===== config.mk =====
export PLATFORM = ihp-sg13g2
export DESIGN_NAME = pc_sequencer
export DESIGN_NICKNAME = d
export VERILOG_FILES = /design/src/rtl/pc_sequencer_pkg.sv /design/src/rtl/pc_sequencer_ras.sv /design/src/rtl/pc_sequencer.sv
export SDC_FILE = /design/constraint.sdc
export NUM_CORES = 1
export LEC_CHECK = 0
export ABC_AREA = 1
export BUFFER_PORTS_ARGS = -buffer_cell sg13g2_buf_2
export CAP_MARGIN = 30
export CORE_MARGIN = 22
export CORE_UTILIZATION = 51
export DETAILED_ROUTE_END_ITERATION = 16
export GPL_TIMING_DRIVEN = 0
export PLACE_DENSITY = 0.84
export SETUP_SLACK_MARGIN = 0.4
export SYNTH_ARGS = -nofsm -noshare
export SYNTH_HDL_FRONTEND = slang
export SYNTH_SLANG_ARGS = --single-unit

===== constraint.sdc =====
create_clock -name clk -period 2.4 [get_ports clk]
set_input_delay 0.48 -clock clk [delete_from_list [all_inputs] [get_ports clk]]
set_output_delay 0.48 -clock clk [all_outputs]
set_load 0.02 [all_outputs]

===== src/rtl/pc_sequencer_pkg.sv =====
// Shared definitions for the program-counter sequencer: address width, FSM
// state encodings, halt error codes and the sampled decode record.
package pc_sequencer_pkg;

  localparam int unsigned ADDR_W = 16;

  localparam logic [1:0] ST_FETCH = 2'd0;
  localparam logic [1:0] ST_EXEC  = 2'd1;
  localparam logic [1:0] ST_HALT  = 2'd2;

  localparam logic [1:0] ERR_NONE = 2'b00;
  localparam logic [1:0] ERR_OVF  = 2'b01;
  localparam logic [1:0] ERR_UDF  = 2'b10;

  typedef struct packed {
    logic              jmp;
    logic              branch;
    logic              call;
    logic              ret;
    logic              jump;
    logic [ADDR_W-1:0] target;
  } decode_t;

endpackage


===== src/rtl/pc_sequencer_ras.sv =====
// Return-address stack: DEPTH x WIDTH LIFO. Push and pop are never requested
// in the same cycle by the sequencer.
import pc_sequencer_pkg::*;

module ret_addr_stack #(
  parameter int unsigned DEPTH = 4,
  parameter int unsigned WIDTH = ADDR_W
) (
  input  logic                     clk,
  input  logic                     reset,
  input  logic                     push,
  input  logic                     pop,
  input  logic [WIDTH-1:0]         din,
  output logic [WIDTH-1:0]         top,
  output logic [$clog2(DEPTH):0]   count,
  output logic                     full,
  output logic                     empty
);

  localparam int unsigned AW = $clog2(DEPTH);

  logic [WIDTH-1:0] mem [DEPTH];
  logic [AW-1:0]    top_idx;

  assign top_idx = AW'(count - 1'b1);
  assign empty   = (count == '0);
  assign full    = (count == (AW+1)'(DEPTH));
  assign top     = empty ? '0 : mem[top_idx];

  always_ff @(posedge clk) begin
    if (reset) begin
      count <= '0;
    end else if (push && !full) begin
      count <= count + 1'b1;
    end else if (pop && !empty) begin
      count <= count - 1'b1;
    end
  end

  // Storage needs no reset: entries above count are never read.
  always_ff @(posedge clk) begin
    if (push && !full) begin
      mem[count[AW-1:0]] <= din;
    end
  end

  assert property (@(posedge clk) disable iff (reset) !(push && pop));

endmodule


===== src/rtl/pc_sequencer.sv =====
// Program-counter sequencer: FETCH/EXEC/HALT FSM choosing the next pc from the
// decoded op, comparator jump flag and the return-address stack.
import pc_sequencer_pkg::*;

module pc_sequencer #(
  parameter logic [ADDR_W-1:0] RESET_PC  = 16'h0000,
  parameter int unsigned       RAS_DEPTH = 4
) (
  input  logic              clk,
  input  logic              reset,
  input  logic              instr_valid,
  input  logic              is_jmp,
  input  logic              is_branch,
  input  logic              is_call,
  input  logic              is_ret,
  input  logic              jump,
  input  logic [ADDR_W-1:0] target,
  input  logic              stall,
  output logic              fetch_req,
  output logic [ADDR_W-1:0] pc,
  output logic              taken,
  output logic              halted,
  output logic [1:0]        err_code
);

  logic [1:0]                  state;
  decode_t                     dec;
  logic [ADDR_W-1:0]           pc_inc;
  logic [ADDR_W-1:0]           pc_next;
  logic                        taken_next;
  logic                        go_halt;
  logic [1:0]                  err_next;
  logic                        ras_push;
  logic                        ras_pop;
  logic [ADDR_W-1:0]           ras_top;
  logic [$clog2(RAS_DEPTH):0]  ras_count;
  logic                        ras_full;
  logic                        ras_empty;

  assign pc_inc    = pc + 16'd1;
  assign fetch_req = (state == ST_FETCH);
  assign halted    = (state == ST_HALT);

  ret_addr_stack #(
    .DEPTH (RAS_DEPTH),
    .WIDTH (ADDR_W)
  ) u_ras (
    .clk   (clk),
    .reset (reset),
    .push  (ras_push),
    .pop   (ras_pop),
    .din   (pc_inc),
    .top   (ras_top),
    .count (ras_count),
    .full  (ras_full),
    .empty (ras_empty)
  );

  // Resolution priority: ret > call > jmp > branch > sequential.
  always_comb begin
    pc_next    = pc;
    taken_next = 1'b0;
    go_halt    = 1'b0;
    err_next   = ERR_NONE;
    ras_push   = 1'b0;
    ras_pop    = 1'b0;
    if (state == ST_EXEC && !stall) begin
      if (dec.ret) begin
        if (ras_empty) begin
          go_halt  = 1'b1;
          err_next = ERR_UDF;
        end else begin
          pc_next    = ras_top;
          ras_pop    = 1'b1;
          taken_next = 1'b1;
        end
      end else if (dec.call) begin
        if (ras_full) begin
          go_halt  = 1'b1;
          err_next = ERR_OVF;
        end else begin
          pc_next    = dec.target;
          ras_push   = 1'b1;
          taken_next = 1'b1;
        end
      end else if (dec.jmp || (dec.branch && dec.jump)) begin
        pc_next    = dec.target;
        taken_next = 1'b1;
      end else begin
        pc_next = pc_inc;
      end
    end
  end

  always_ff @(posedge clk) begin
    if (reset) begin
      state    <= ST_FETCH;
      pc       <= RESET_PC;
      dec      <= '0;
      taken    <= 1'b0;
      err_code <= ERR_NONE;
    end else begin
      taken <= 1'b0;
      case (state)
        ST_FETCH: begin
          if (instr_valid) begin
            dec   <= '{jmp: is_jmp, branch: is_branch, call: is_call,
                       ret: is_ret, jump: jump, target: target};
            state <= ST_EXEC;
          end
        end
        ST_EXEC: begin
          if (!stall) begin
            pc       <= pc_next;
            taken    <= taken_next;
            err_code <= err_next;
            state    <= go_halt ? ST_HALT : ST_FETCH;
          end
        end
        default: state <= ST_HALT;
      endcase
    end
  end

endmodule

# Word level (Yosys, flattened, before mapping)
# Memory sizes are Yosys's and may differ from the RTL's.
# Index checks and enable logic that the tools add are counted.
# op_classes
addsub,3
reduce_logical,16
muxes,33
n_eq_ne,7
bitwise_logic,3
# ops
cell,count
$mux 16,5
$mux 1,19
$add 16x1->16 const B,1
$mux 2,6
$mux 3,2
$ne 2x2->1 const B,3
$reduce_and 2->1,3
$reduce_and 5->1,1
$logic_and 1x1->1,4
$pmux 2 s2,1
$reduce_or 4->1,1
$add 3x1->3 const B,1
$eq 3x3->1 const B,1
$logic_not 1->1,3
$logic_not 3->1,1
$ne 3x3->1 const B,1
$not 1->1,3
$sub 3x1->3 const B,1
$eq 2x1->1 const B,1
$eq 2x2->1 const B,1
$logic_not 2->1,1
$reduce_bool 2->1,1
$logic_or 1x1->1,1
# word_totals
ram_bits,64
input_bits,25
n_memories,1
ff_bits,45
wordCells,74
out_inout_bits,21
# memory_table
memory,words,word_bits,read_ports,rd_clocked_by_memory_dff,wr,line_no,source
u_ras.mem,4,16,1,0,1,pc_sequencer_ras.sv:22,logic [WIDTH-1:0] mem [DEPTH];

# Logic depth before layout (Yosys ltp)
# Gate-level depths: netlist of run 1.
# depth
word_depth,8
ltp_mapped,12
mapped_depth_nobuf,11

# Hierarchy
# A second synthesis of run 1 with hierarchy kept.
# unflattened
cells_unflattened,602
hier_area_um2,9522.6
# modules_own_cells
mod,seq_area_each_um2,cells_each,n_inst,area_each_um2
ret_addr_stack,3282.2,314,1,5349.5
pc_sequencer,2057.5,288,1,4173.1

# Worst setup path before layout of run 1
# Ideal clock, no wire load.
# synth_timing
path_kind,reg-to-reg
from,register pc[0]
to,register pc[14]
path_slack_ns,0.623
arrival_ns,1.654
synth_period_minus_slack_ns,1.777
required_time_ns,2.277
path_buffers,1
setup_time_ns,0.123
path_stages_with_launch,12
cell_sequence,dfrbpq_1 > buf_8 > nand2_2 > nor3_2 > nand4_1 > nor3_2 > nand4_1 > nor3_2 > xnor2_1 > nand2_2 > nand2_1 > a21oi_2
# synth_between
elab_chain_len,4
# synth_lines
item,line_no,source
"start, declared",pc_sequencer.sv:20,"output logic [ADDR_W-1:0] pc,"
"start signal, assigned",pc_sequencer.sv:114,pc <= pc_next;
$add 16x1->16,pc_sequencer.sv:40,assign pc_inc = pc + 16'd1;
$mux 16,pc_sequencer.sv:86,end else if (dec.jmp || (dec.branch && dec.jump)) begin
$mux 16,pc_sequencer.sv:77,end else if (dec.call) begin
$mux 16,pc_sequencer.sv:68,if (dec.ret) begin
# No other way between the ends.
# A chain may end at the register's enable or synchronous reset.

# Final worst setup path of run 1
# layout_timing
from,register pc[0]
to,register pc[13]
# The elaborated chain is that of the path after synthesis.

==> results.md, run 1 <==
* Area of the core at 17,800 sq um
* Slew Limit Fails at 0
* DR iter-0 viols at 404
* VDD IR-drop max at 4.25 mV
* Antenna diodes at 0
* Wire per inst at around 26 microns
* Port Buffers at 45
* HPWL after DPL at 15,700 microns
* Grt peak-use layer: Metal2
* FF-to-FF End: pc[13]
* Root buffer cell: buf_4
* H-tree depth at 4
* Syn Inst Count at approximately 560
* Leading post-synthesis cells by cell area: dfrbpq_1 57%, a21oi_1 11%, o21ai_1 4.8%
* Flop pwr share at 68.2%
* Fraction of layout cells with a size suffix above 1 at 10.9%
* Die Y at 179 microns
* Via-to-Cell Ratio at 6.09
* Die area at 32,200 sq um
* Drt total wl at ~20,000 microns
* Post-synth cell types at 26
* Cell taking the most area after synthesis: dfrbpq_1
* Failing checks: fanout limit
* Beginning of the critical path: pc[0]
* Max Cap Viol at 0
* CP arrival at between 2 and 2.5 ns
* Number of CTS-inserted buffers at 17
* Register area share after synthesis at 57.2%
* Max-fanout violation count at 1
* TNS Setup at 0 ns
* Primary FF master, synth: dfrbpq_1
* Top post-synthesis cells by count: 114 x a21oi_1, 109 x dfrbpq_1, 61 x nor2_1, 49 x inv_1, 49 x o21ai_1
* Hold buffers post-CTS at 0
* Multi-input gate area at roughly 3500 sq um
* IO Count at 46
* Register area at 5340 sq um
* Largest net degree at the start of global routing at 17
* Total grt overflow at 0
* Critical Path RT at 2.62 ns
* Int Power at between 3000 and 4000 uW
* GR Layer Usage Metal2 at 23.0%
* Final Hold Vio Count at 0
* Fill cell count at 900
* CP Class: reg -> reg
* Worst Path Max Fanout at 8
* Hold slack final at 0.277 ns
* Placer Congestion at a little under 0.5
* Nets at 803
* Max Clock Freq at 0.511 GHz
* Tapcell count at 0
* Clk sinks at between 100 and 150
* Final Skew at 0.00271 ns
* Critical path launch point type: flop
* Pleak at 0.465 uW
* Launching point of the worst reg2reg path: pc[0]
* Row Count at 35
* Drc violations at 0
* PD cells at 350 nW/um^2
* Metal3 GRT Util at 13.2%
* Post-layout min period at ~2.0 ns
* Hold Crit Class: in -> reg
* Top-area cell type share of the netlist area at 57.2%
* Most frequent cell after synthesis: a21oi_1
* Routed vias at around 4,700
* Crit path capture: pc[13]
* Skew-Pair Late Insertion Delay at 0.34 ns
* Antenna violations before repair at 0
* RSZ-0062 raised after global routing: true
* Worst-Margin Slew at 0.394 ns
* Clock-pin slew on the worst setup and hold paths at approximately 0.040 ns
* Vias in the first global route at roughly 4,700
* Final Cycle Share at 81.6%
* Gate power share at 8.1%
* Initial Utilization at 52.3%
* R2R cell count at 13
* Switching Power at approximately 690 uW
* Cell Area, Synth at 9340 sq um
* Total GRT Usage at 8.85%
* Run status: finished with violations
* Maximum buffer depth of the clock tree at 2
* Net Sw Frac at 17.5%
* Syn-to-layout area delta at 21.2%
* Metal4 Usage GRT at 0.460%
* First-pass GRT wire length at 32,100 microns
* TritonCTS clock tree: done
* Drt pass-1 iters at 4
* Synth warnings at 1
* Flop-to-flop setup slack at between 0.4 and 0.5 ns
* FF+latch count, synth at around 110
* Final setup viols at 0
* Crit path capture type: flop
* Syn Area/Cell at 16.7 sq um
* Headroom to the max-slew limit at 84.3%
* Antenna viol nets, final at 0
* Clk pwr share at 23.7%
* Chip Width at 179 microns
[sequential cells by signal, summed over array words and instances (netlist names)]
register     flops
taken            1
err_code         2
dec             21
u_ras.mem       64
u_ras.count      3
state            2
pc              16
[through the flow]
| step | power (uW) | cell area [sq um] | instances | worst slack [ns] | util [%] |
|---|---|---|---|---|---|
| after floorplan | 2910 | 10100 | 667 | 0.623 | - |
| after global placement | 3000 | 10500 | 712 | 0.350 | 59.0 |
| after detailed placement | 3030 | 10800 | 745 | 0.218 | 60.4 |
| after CTS | 3960 | 11200 | 770 | 0.459 | 62.9 |
| after global routing | 4080 | 11300 | 779 | 0.365 | 63.4 |
| final | 3960 | 11300 | 779 | 0.442 | 63.4 |
[worst max-delay path: stages, from the launching register on]
cell	delay (ns)
dfrbpq_2	0.20
buf_8	0.09
nand2_2	0.05
nor3_2	0.19
nand4_1	0.17
buf_2	0.13
nor3_2	0.19
nand4_1	0.20
nor3_2	0.21
buf_1	0.11
inv_1	0.03
and2_2	0.09
o21ai_1	0.09
a21oi_1	0.09
[how the worst min path moves through the flow]
stage / start / end / cells after the start
after detailed placement: dec[16] / dec[16] / 2
after floorplan: dec[16] / dec[16] / 2
after CTS: reset / u_ras.count[2] / 2
after global placement: dec[16] / dec[16] / 2
after global routing: reset / u_ras.count[2] / 2
final: reset / u_ras.count[2] / 2
[power groups by stage]
| stage | Sequential [uW] | Combinational [uW] | Clock, uW |
|---|---|---|---|
| floorplan | 2720 | 195 | 0 |
| global placement | 2720 | 280 | 0 |
| detailed placement | 2730 | 304 | 0 |
| CTS | 2700 | 308 | 948 |
| global route | 2710 | 361 | 1010 |
| finish | 2700 | 319 | 938 |
[cell families (layout without fill, tap and decap cells)]
kind of cell | after synthesis | in the layout | share of synthesized area, %
buffers and inverters | 86 | 198 | 5.91
AO/OA/AOI/OAI | 202 | 202 | 20.6
flip-flops | 109 | 109 | 57.2
other | 1 | 109 | 0.0777
multiplexers | 16 | 16 | 3.11
AND/OR/NAND/NOR | 136 | 136 | 11.7
XOR/XNOR | 9 | 9 | 1.40
[what timing repair did]
item,4_1_cts,5_1_grt
pin swaps,3,9
gates resized for setup,1,13
setup buffers,5,9
setup endpoints to repair,20,39
[metal layers]
| metal | part of all wire (%) | vias up | wire (microns) |
|---|---|---|---|
| Metal1 | - | 2335 | - |
| Metal2 | 51 | 2185 | 10400 |
| Metal3 | 42 | 218 | 8530 |
| Metal4 | 6.3 | 3 | 1270 |
| Metal5 | 0.15 | - | 31 |
[cells in the final DEF, fill, tap and decap left out, drive strengths merged, types with 3 or more instances in the layout]
| master | n |
|---|---|
| tiehi | 109 |
| a22oi | 31 |
| a221oi | 5 |
| xnor2 | 7 |
| nor3 | 5 |
| inv | 52 |
| nor2 | 61 |
| nor2b | 5 |
| buf | 146 |
| nand3 | 11 |
| mux2 | 16 |
| dfrbpq | 109 |
| nand4 | 3 |
| nand2 | 42 |
| and2 | 4 |
| o21ai | 49 |
| a21oi | 115 |
[cell type report]
type / instances / share of cell area (%)
clock buffers: 17 / 3.46
repair buffers: 92 / 6.71
flip-flops and latches: 109 / 47.2
inverters: 49 / 2.37
tie cells: 109 / 6.99
multi-input cells: 363 / 30.6
plain buffers: 37 / 2.52
clock inverters: 3 / 0.144
No activity file was read; power rests on OpenSTA's default activity.
==> inputs of run 2 (changes only) <==
PLACE_DENSITY = 0.87   (was 0.84)
clock period = 1.75 ns   (was 2.4 ns; I/O delays follow)
==> results.md, run 2 (synthesis results as in run 1) <==
* Placer Congestion at 0.493 (was 0.492)
* Port Buffers at 45 (unchanged)
* Final Hold Vio Count at 0 (unchanged)
* First-pass GRT wire length at 33,500 microns (was 32,100 microns)
* Metal2 wire length at 13,400 microns (was 10,400 microns)
* Antenna violations before repair at 0 (unchanged)
* Largest net degree at the start of global routing at 17 (unchanged)
* H-tree depth at 4 (unchanged)
* RSZ-0062 raised after global routing: true (unchanged)
* Routed vias at 5,436 (was 4,741)
* Critical path launch point type: flop (unchanged)
* PD cells at 439 nW/um^2 (was 350 nW/um^2)
* TNS Setup at -0.629 ns (was 0 ns)
* Final Cycle Share at 105% (was 81.6%)
* Run status: finished with violations (unchanged)
* Critical Path RT at 1.96 ns (was 2.62 ns)
* Initial Utilization at 52.3% (unchanged)
* CP arrival at 2.06 ns (was 2.17 ns)
* Dpl cell area at 10,800 sq um (about the same)
* Crit path capture type: flop (unchanged)
* Chip Width at 179 microns (unchanged)
* Nets at 868 (was 803)
* Fill cell count at 711 (was 900)
* Design Power at 5680 uW (was 3960 uW)
* Worst setup slack after layout at -0.0926 ns (was 0.442 ns)
* Failing checks: fanout limit, setup timing (was fanout limit)
* WL Metal4 at 2990 microns (was 1270 microns)
* Total GRT Usage at 9.37% (was 8.85%)
* HPWL after DPL at 15,600 microns (was 15,700 microns)
* Worst-Margin Slew at 0.288 ns (was 0.394 ns)
* Syn-to-layout area delta at 38.4% (was 21.2%)
* Post-layout min period at 1.84 ns (was 1.96 ns)
* Root buffer cell: buf_4 (unchanged)
* IO Count at 46 (unchanged)
* TritonCTS clock tree: done (unchanged)
* Number of CTS-inserted buffers at 17 (unchanged)
* Critical Path Max Stage Delay at 0.20 ns (was 0.21 ns)
* CP Class: reg -> reg (unchanged)
* Max FFs per register at 64 (unchanged)
* Clk sinks at 109 (unchanged)
* Fraction of layout cells with a size suffix above 1 at 24.5% (was 10.9%)
* Antenna diodes at 0 (unchanged)
* Max-fanout violation count at 1 (unchanged)
* Drc violations at 0 (unchanged)
* Worst Path Max Fanout at 4 (was 8)
* Via-to-Cell Ratio at 6.35 (was 6.09)
* Tapcell count at 0 (unchanged)
* Most frequent cells in the layout: 109 x tiehi, 105 x dfrbpq_1, 93 x buf_1 (was 113 x a21oi_1, 109 x tiehi, 107 x dfrbpq_1)
* Vias in the first global route at 4,884 (was 4,689)
* Max Clock Freq at 0.543 GHz (was 0.511 GHz)
* CP max-delay cell: dfrbpq_2 (was nor3_2)
* Final setup viols at 14 (was 0)
* DR WL Metal3 at 9240 microns (was 8530 microns)
* VDD IR-drop max at 6.43 mV (was 4.25 mV)
* Headroom to the max-slew limit at 88.5% (was 84.3%)
* Skew-Pair Late Insertion Delay at 0.35 ns (was 0.34 ns)
* Maximum buffer depth of the clock tree at 2 (unchanged)
* Buf/Inv on CP at 3 (was 4)
* Drt pass-1 iters at 5 (was 4)
* Area of the core at 17,800 sq um (unchanged)
* Critical path, cell by cell: buf_8 -> nand2_2 -> nor3_2 -> nand4_1 -> buf_2 -> nor3_2 -> nand4_1 -> buf_2 -> nor3_2 -> nand3_1 -> nand3_1 -> nand2_1 -> a21oi_1 (was buf_8 -> nand2_2 -> nor3_2 -> nand4_1 -> buf_2 -> nor3_2 -> nand4_1 -> nor3_2 -> buf_1 -> inv_1 -> and2_2 -> o21ai_1 -> a21oi_1)
* Slew Limit Fails at 0 (unchanged)
* Pleak at 0.422 uW (was 0.465 uW)
* Hold Crit Class: in -> reg (unchanged)
* Max Cap Viol at 0 (unchanged)
* Total grt overflow at 0 (unchanged)
* Row Count at 35 (unchanged)
* DR iter-0 viols at 556 (was 404)
* Antenna viol nets, final at 0 (unchanged)
* Top Family by Delay on Critical Path: simple AND/OR/NAND/NOR gates (unchanged)
* Die Y at 179 microns (unchanged)
* Final instance area at 12,900 sq um (was 11,300 sq um)
* Final Skew at 0.00872 ns (was 0.00271 ns)
* Wire per inst at 30.0 microns (was 25.9 microns)
* Most common cell after layout, fill and taps aside: tiehi (was a21oi_1)
* Drt total wl at 25,700 microns (was 20,200 microns)
* Most frequent cell on the critical path: nor3_2 (unchanged)
* Clock-pin slew on the worst setup and hold paths at 0.04 ns (about the same)
* Die area at 32,200 sq um (unchanged)
* Hold buffers post-CTS at 0 (unchanged)
* Pre-CTS WS at -0.416 ns (was 0.218 ns)
[run 2: repair_timing]
action	CTS	global route
pin swaps	16	22
resized for setup	59	121
setup buffers	35	44
setup endpoints to repair	78	75
[run 2: worst paths after layout]
check                           startpoint              to  cells past startpoint  slack (ns)
worst max-delay path                 pc[0]          pc[15]                     13       -0.09
worst max register to register       pc[0]          pc[15]                     13       -0.09
worst min-delay path                 reset  u_ras.count[2]                      2        0.15
worst min register to register     dec[13]         dec[13]                      2        0.30
[run 2: through the flow]
| stage | hold slack [ns] | cells | utilization [%] |
|---|---|---|---|
| after floorplan | 0.266 | 667 | - |
| after global placement | 0.276 | 712 | 59.1 |
| after detailed placement | 0.284 | 745 | 60.5 |
| after CTS | 0.131 | 812 | 66.0 |
| after global routing | 0.118 | 856 | 72.4 |
| final | 0.146 | 856 | 72.4 |
[run 2: layout make-up]
cell class / count / area (sq um) / share of cell area (%)
multi-input cells: 363 / 3720 / 28.7
tie cells: 109 / 791 / 6.12
clock inverters: 3 / 16.3 / 0.126
flip-flops and latches: 109 / 5350 / 41.4
repair buffers: 157 / 1790 / 13.9
plain buffers: 37 / 466 / 3.61
clock buffers: 29 / 479 / 3.71
inverters: 49 / 316 / 2.44
[run 2: metal layers]
layer	GRT usage (%)	up-vias	share of wire, %
Metal1	-	2476	-
Metal2	25.0	2531	52
Metal3	12.9	423	36
Metal4	1.16	6	12
Metal5	0	-	0.19
[run 2: power by group]
group	switching (uW)	internal, uW	total [uW]
combinational	345	201	546
clock	644	774	1420
sequential	82.4	3630	3710
total	1070	4610	5680
==> inputs of run 3 (changes only) <==
ABC_AREA = default   (was 1)
CORE_UTILIZATION = 54   (was 51)
PLACE_DENSITY = 0.9   (was 0.87)
==> results.md, run 3 <==
* DR WL Metal3 at 9600 microns (was 9240 microns)
* Clk sinks at 109 (unchanged)
* Root buffer cell: buf_4 (unchanged)
* Max FFs per register at 64 (unchanged)
* Gate power share at 8.4% (was 9.6%)
* Run status: finished with violations (unchanged)
* RSZ-0062 raised after global routing: true (unchanged)
* Total GRT Usage at 9.64% (was 9.37%)
* Area of the core at 18,600 sq um (was 17,800 sq um)
* Cell taking the most area after synthesis: dfrbpq_1 (unchanged)
* Port Buffers at 44 (was 45)
* FF+latch count, synth at 109 (unchanged)
* Flop pwr share at 67.7% (was 65.4%)
* Critical path launch point type: flop (unchanged)
* Antenna diodes at 0 (unchanged)
* Wire per inst at 29.7 microns (was 30.0 microns)
* Clock-pin slew on the worst setup and hold paths at 0.04 ns (about the same)
* CP arrival at 1.66 ns (was 2.06 ns)
* Worst Path Max Fanout at 2 (was 4)
* CP Class: reg -> reg (unchanged)
* Max-fanout violation count at 1 (unchanged)
* Placer Congestion at 0.492 (was 0.493)
* Die Y at 181 microns (was 179 microns)
* Drt pass-1 iters at 5 (unchanged)
* Design Power at 5430 uW (was 5680 uW)
* TritonCTS clock tree: done (unchanged)
* Failing checks: fanout limit (was fanout limit, setup timing)
* Chip Width at 181 microns (was 179 microns)
* Max Used Layer: Metal5 (unchanged)
* Drt total wl at 25,000 microns (was 25,700 microns)
* Max Cap Viol at 0 (unchanged)
* Antenna viol nets, final at 0 (unchanged)
* Most frequent cell after synthesis: dfrbpq_1 (was a21oi_1)
* Fill cell count at 798 (was 711)
* Max Clock Freq at 0.694 GHz (was 0.543 GHz)
* IO Count at 46 (unchanged)
* Primary FF master, synth: dfrbpq_1 (unchanged)
* Post-synth cell types at 33 (was 26)
* Synth warnings at 1 (unchanged)
* Metal2 wire length at 12,300 microns (was 13,400 microns)
* Hold buffers post-CTS at 0 (unchanged)
* Fraction of layout cells with a size suffix above 1 at 20.8% (was 24.5%)
* Skew-Pair Late Insertion Delay at 0.35 ns (about the same)
* DR iter-0 viols at 538 (was 556)
* Net Sw Frac at 17.5% (was 18.9%)
* Largest net degree at the start of global routing at 17 (unchanged)
* PD cells at 423 nW/um^2 (was 439 nW/um^2)
* Headroom to the max-slew limit at 87.7% (was 88.5%)
* Syn Inst Count at 580 (was 559)
* Register area share after synthesis at 52.5% (was 57.2%)
* Die area at 32,800 sq um (was 32,200 sq um)
* Final core utilization at 69.0% (was 72.4%)
* Syn Area/Cell at 17.5 sq um (was 16.7 sq um)
* Hold slack final at 0.156 ns (was 0.146 ns)
* Pre-CTS WS at -0.283 ns (was -0.416 ns)
* Int Power at 4480 uW (was 4610 uW)
* Pleak at 0.454 uW (was 0.422 uW)
* H-tree depth at 4 (unchanged)
* Worst-Margin Slew at 0.308 ns (was 0.288 ns)
* Post-layout min period at 1.44 ns (was 1.84 ns)
* Routed vias at 5,493 (was 5,436)
* Vias in the first global route at 5,045 (was 4,884)
* Cell Area, Synth at 10,200 sq um (was 9340 sq um)
* Row Count at 36 (was 35)
* Most frequent cells in the layout: 109 x tiehi, 100 x dfrbpq_1, 91 x buf_2 (was 109 x tiehi, 105 x dfrbpq_1, 93 x buf_1)
* Critical Path RT at 1.97 ns (was 1.96 ns)
* Maximum buffer depth of the clock tree at 2 (unchanged)
* Clk pwr share at 24.0% (was 25.0%)
* Slew Limit Fails at 0 (unchanged)
* Final Cycle Share at 82.3% (was 105%)
* TNS Setup at 0 ns (was -0.629 ns)
* Antenna violations before repair at 0 (unchanged)
* Top-area cell type share of the netlist area at 52.5% (was 57.2%)
* Total grt overflow at 0 (unchanged)
* Via-to-Cell Ratio at 6.53 (was 6.35)
* Hold Crit Class: in -> reg (unchanged)
* First-pass GRT wire length at 36,200 microns (was 33,500 microns)
* Tapcell count at 0 (unchanged)
* Crit path capture type: flop (unchanged)
* Worst setup slack after layout at 0.309 ns (was -0.0926 ns)
* VDD IR-drop max at 5.24 mV (was 6.43 mV)
* Drc violations at 0 (unchanged)
* Final Hold Vio Count at 0 (unchanged)
* Number of CTS-inserted buffers at 17 (unchanged)
* Top post-synthesis cells by count: 109 x dfrbpq_1, 97 x a21oi_1, 76 x nand2_1, 61 x nor2_1, 45 x o21ai_1 (was 114 x a21oi_1, 109 x dfrbpq_1, 61 x nor2_1, 49 x inv_1, 49 x o21ai_1)
* Leading post-synthesis cells by cell area: dfrbpq_1 53%, a21oi_1 8.7%, mux4_1 6.0% (was dfrbpq_1 57%, a21oi_1 11%, o21ai_1 4.8%)
* Most common cell after layout, fill and taps aside: tiehi (unchanged)
* Switching Power at 948 uW (was 1070 uW)
* Final setup viols at 0 (was 14)
* Nets at 865 (was 868)
* Syn-to-layout area delta at 26.3% (was 38.4%)
* Final Skew at 0.00790 ns (was 0.00872 ns)
* HPWL after DPL at 17,500 microns (was 15,600 microns)
* WL Metal4 at 2850 microns (was 2990 microns)
* Initial Utilization at 54.6% (was 52.3%)
## run 3: cell count changes after synthesis, moves of 6 or more
| cell | change |
|---|---|
| xnor2_1 | +6 |
| inv_1 | -37 |
| mux4_1 | +16 |
| a21oi_1 | -17 |
| a22oi_1 | -25 |
| nand2_1 | +36 |
| buf_1 | -11 |
| mux2_1 | -8 |
| buf_2 | +24 |
## run 3: final cells by class
| type | instances | area [sq um] | share of cell area (%) |
|---|---|---|---|
| Buffer | 56 | 577 | 4.49 |
| Multi-Input combinational cell | 402 | 4340 | 33.8 |
| Tie cell | 109 | 791 | 6.16 |
| Clock inverter | 3 | 16.3 | 0.127 |
| Sequential cell | 109 | 5360 | 41.7 |
| Timing Repair Buffer | 133 | 1310 | 10.2 |
| Inverter | 12 | 65.3 | 0.508 |
| Clock buffer | 17 | 392 | 3.05 |
## run 3: final timing paths
path,start,endpoint,slack (ns),cells after the start
hold / removal,reset,state[0],0.16,2
setup reg to reg,state[0],u_ras.count[1],0.31,14
hold reg to reg,u_ras.mem[3][12],u_ras.mem[3][12],0.29,2
setup / recovery,state[0],u_ras.count[1],0.31,14
## run 3: power by group through the flow
stage / Clock, uW / Combinational [uW] / Sequential (uW)
floorplan: 0 / 256 / 3690
global placement: 0 / 350 / 3700
detailed placement: 0 / 387 / 3710
CTS: 1310 / 404 / 3670
global route: 1390 / 497 / 3680
finish: 1300 / 455 / 3670
## run 3: worst max-delay path: stages (launching register included)
cell and delay [ns]:
dfrbpq_2 0.19, nand2b_1 0.06, buf_1 0.07, buf_1 0.07, buf_2 0.07, buf_1 0.06, buf_1 0.06, buf_1 0.07
buf_1 0.07, buf_1 0.08, buf_2 0.08, nor3_2 0.14, mux2_1 0.14, nand2_2 0.07, a21oi_2 0.07
## run 3: routing by layer
metal / vias up / global-route usage, %
Metal5: - / 0.307
Metal4: 18 / 0.724
Metal2: 2519 / 25.3
Metal3: 434 / 13.6
Metal1: 2522 / -
## run 3: stage by stage
| stage | instance area, sq um | cells |
|---|---|---|
| final | 12800 | 841 |
| after global routing | 12800 | 841 |
| after CTS | 12300 | 810 |
| after detailed placement | 11600 | 768 |
| after global placement | 11400 | 732 |
| after floorplan | 11000 | 688 |
## run 3: logic make-up after synthesis
group                     Yosys count  share of synthesized area (%)
AOI/OAI and AO/OA                 161                           15.0
xor gates and xnor gates           17                           2.43
buffers and inverters              68                           5.84
DFF                               109                           52.5
muxes                              24                           7.42
other                               1                         0.0714
and+or+nand+nor                   200                           16.7
## run 3: what timing repair did
| action | CTS | global route |
|---|---|---|
| endpoints found under the setup margin | 77 | 83 |
| pin swaps | 11 | 37 |
| setup buffers | 22 | 31 |
| resized for setup | 45 | 50 |
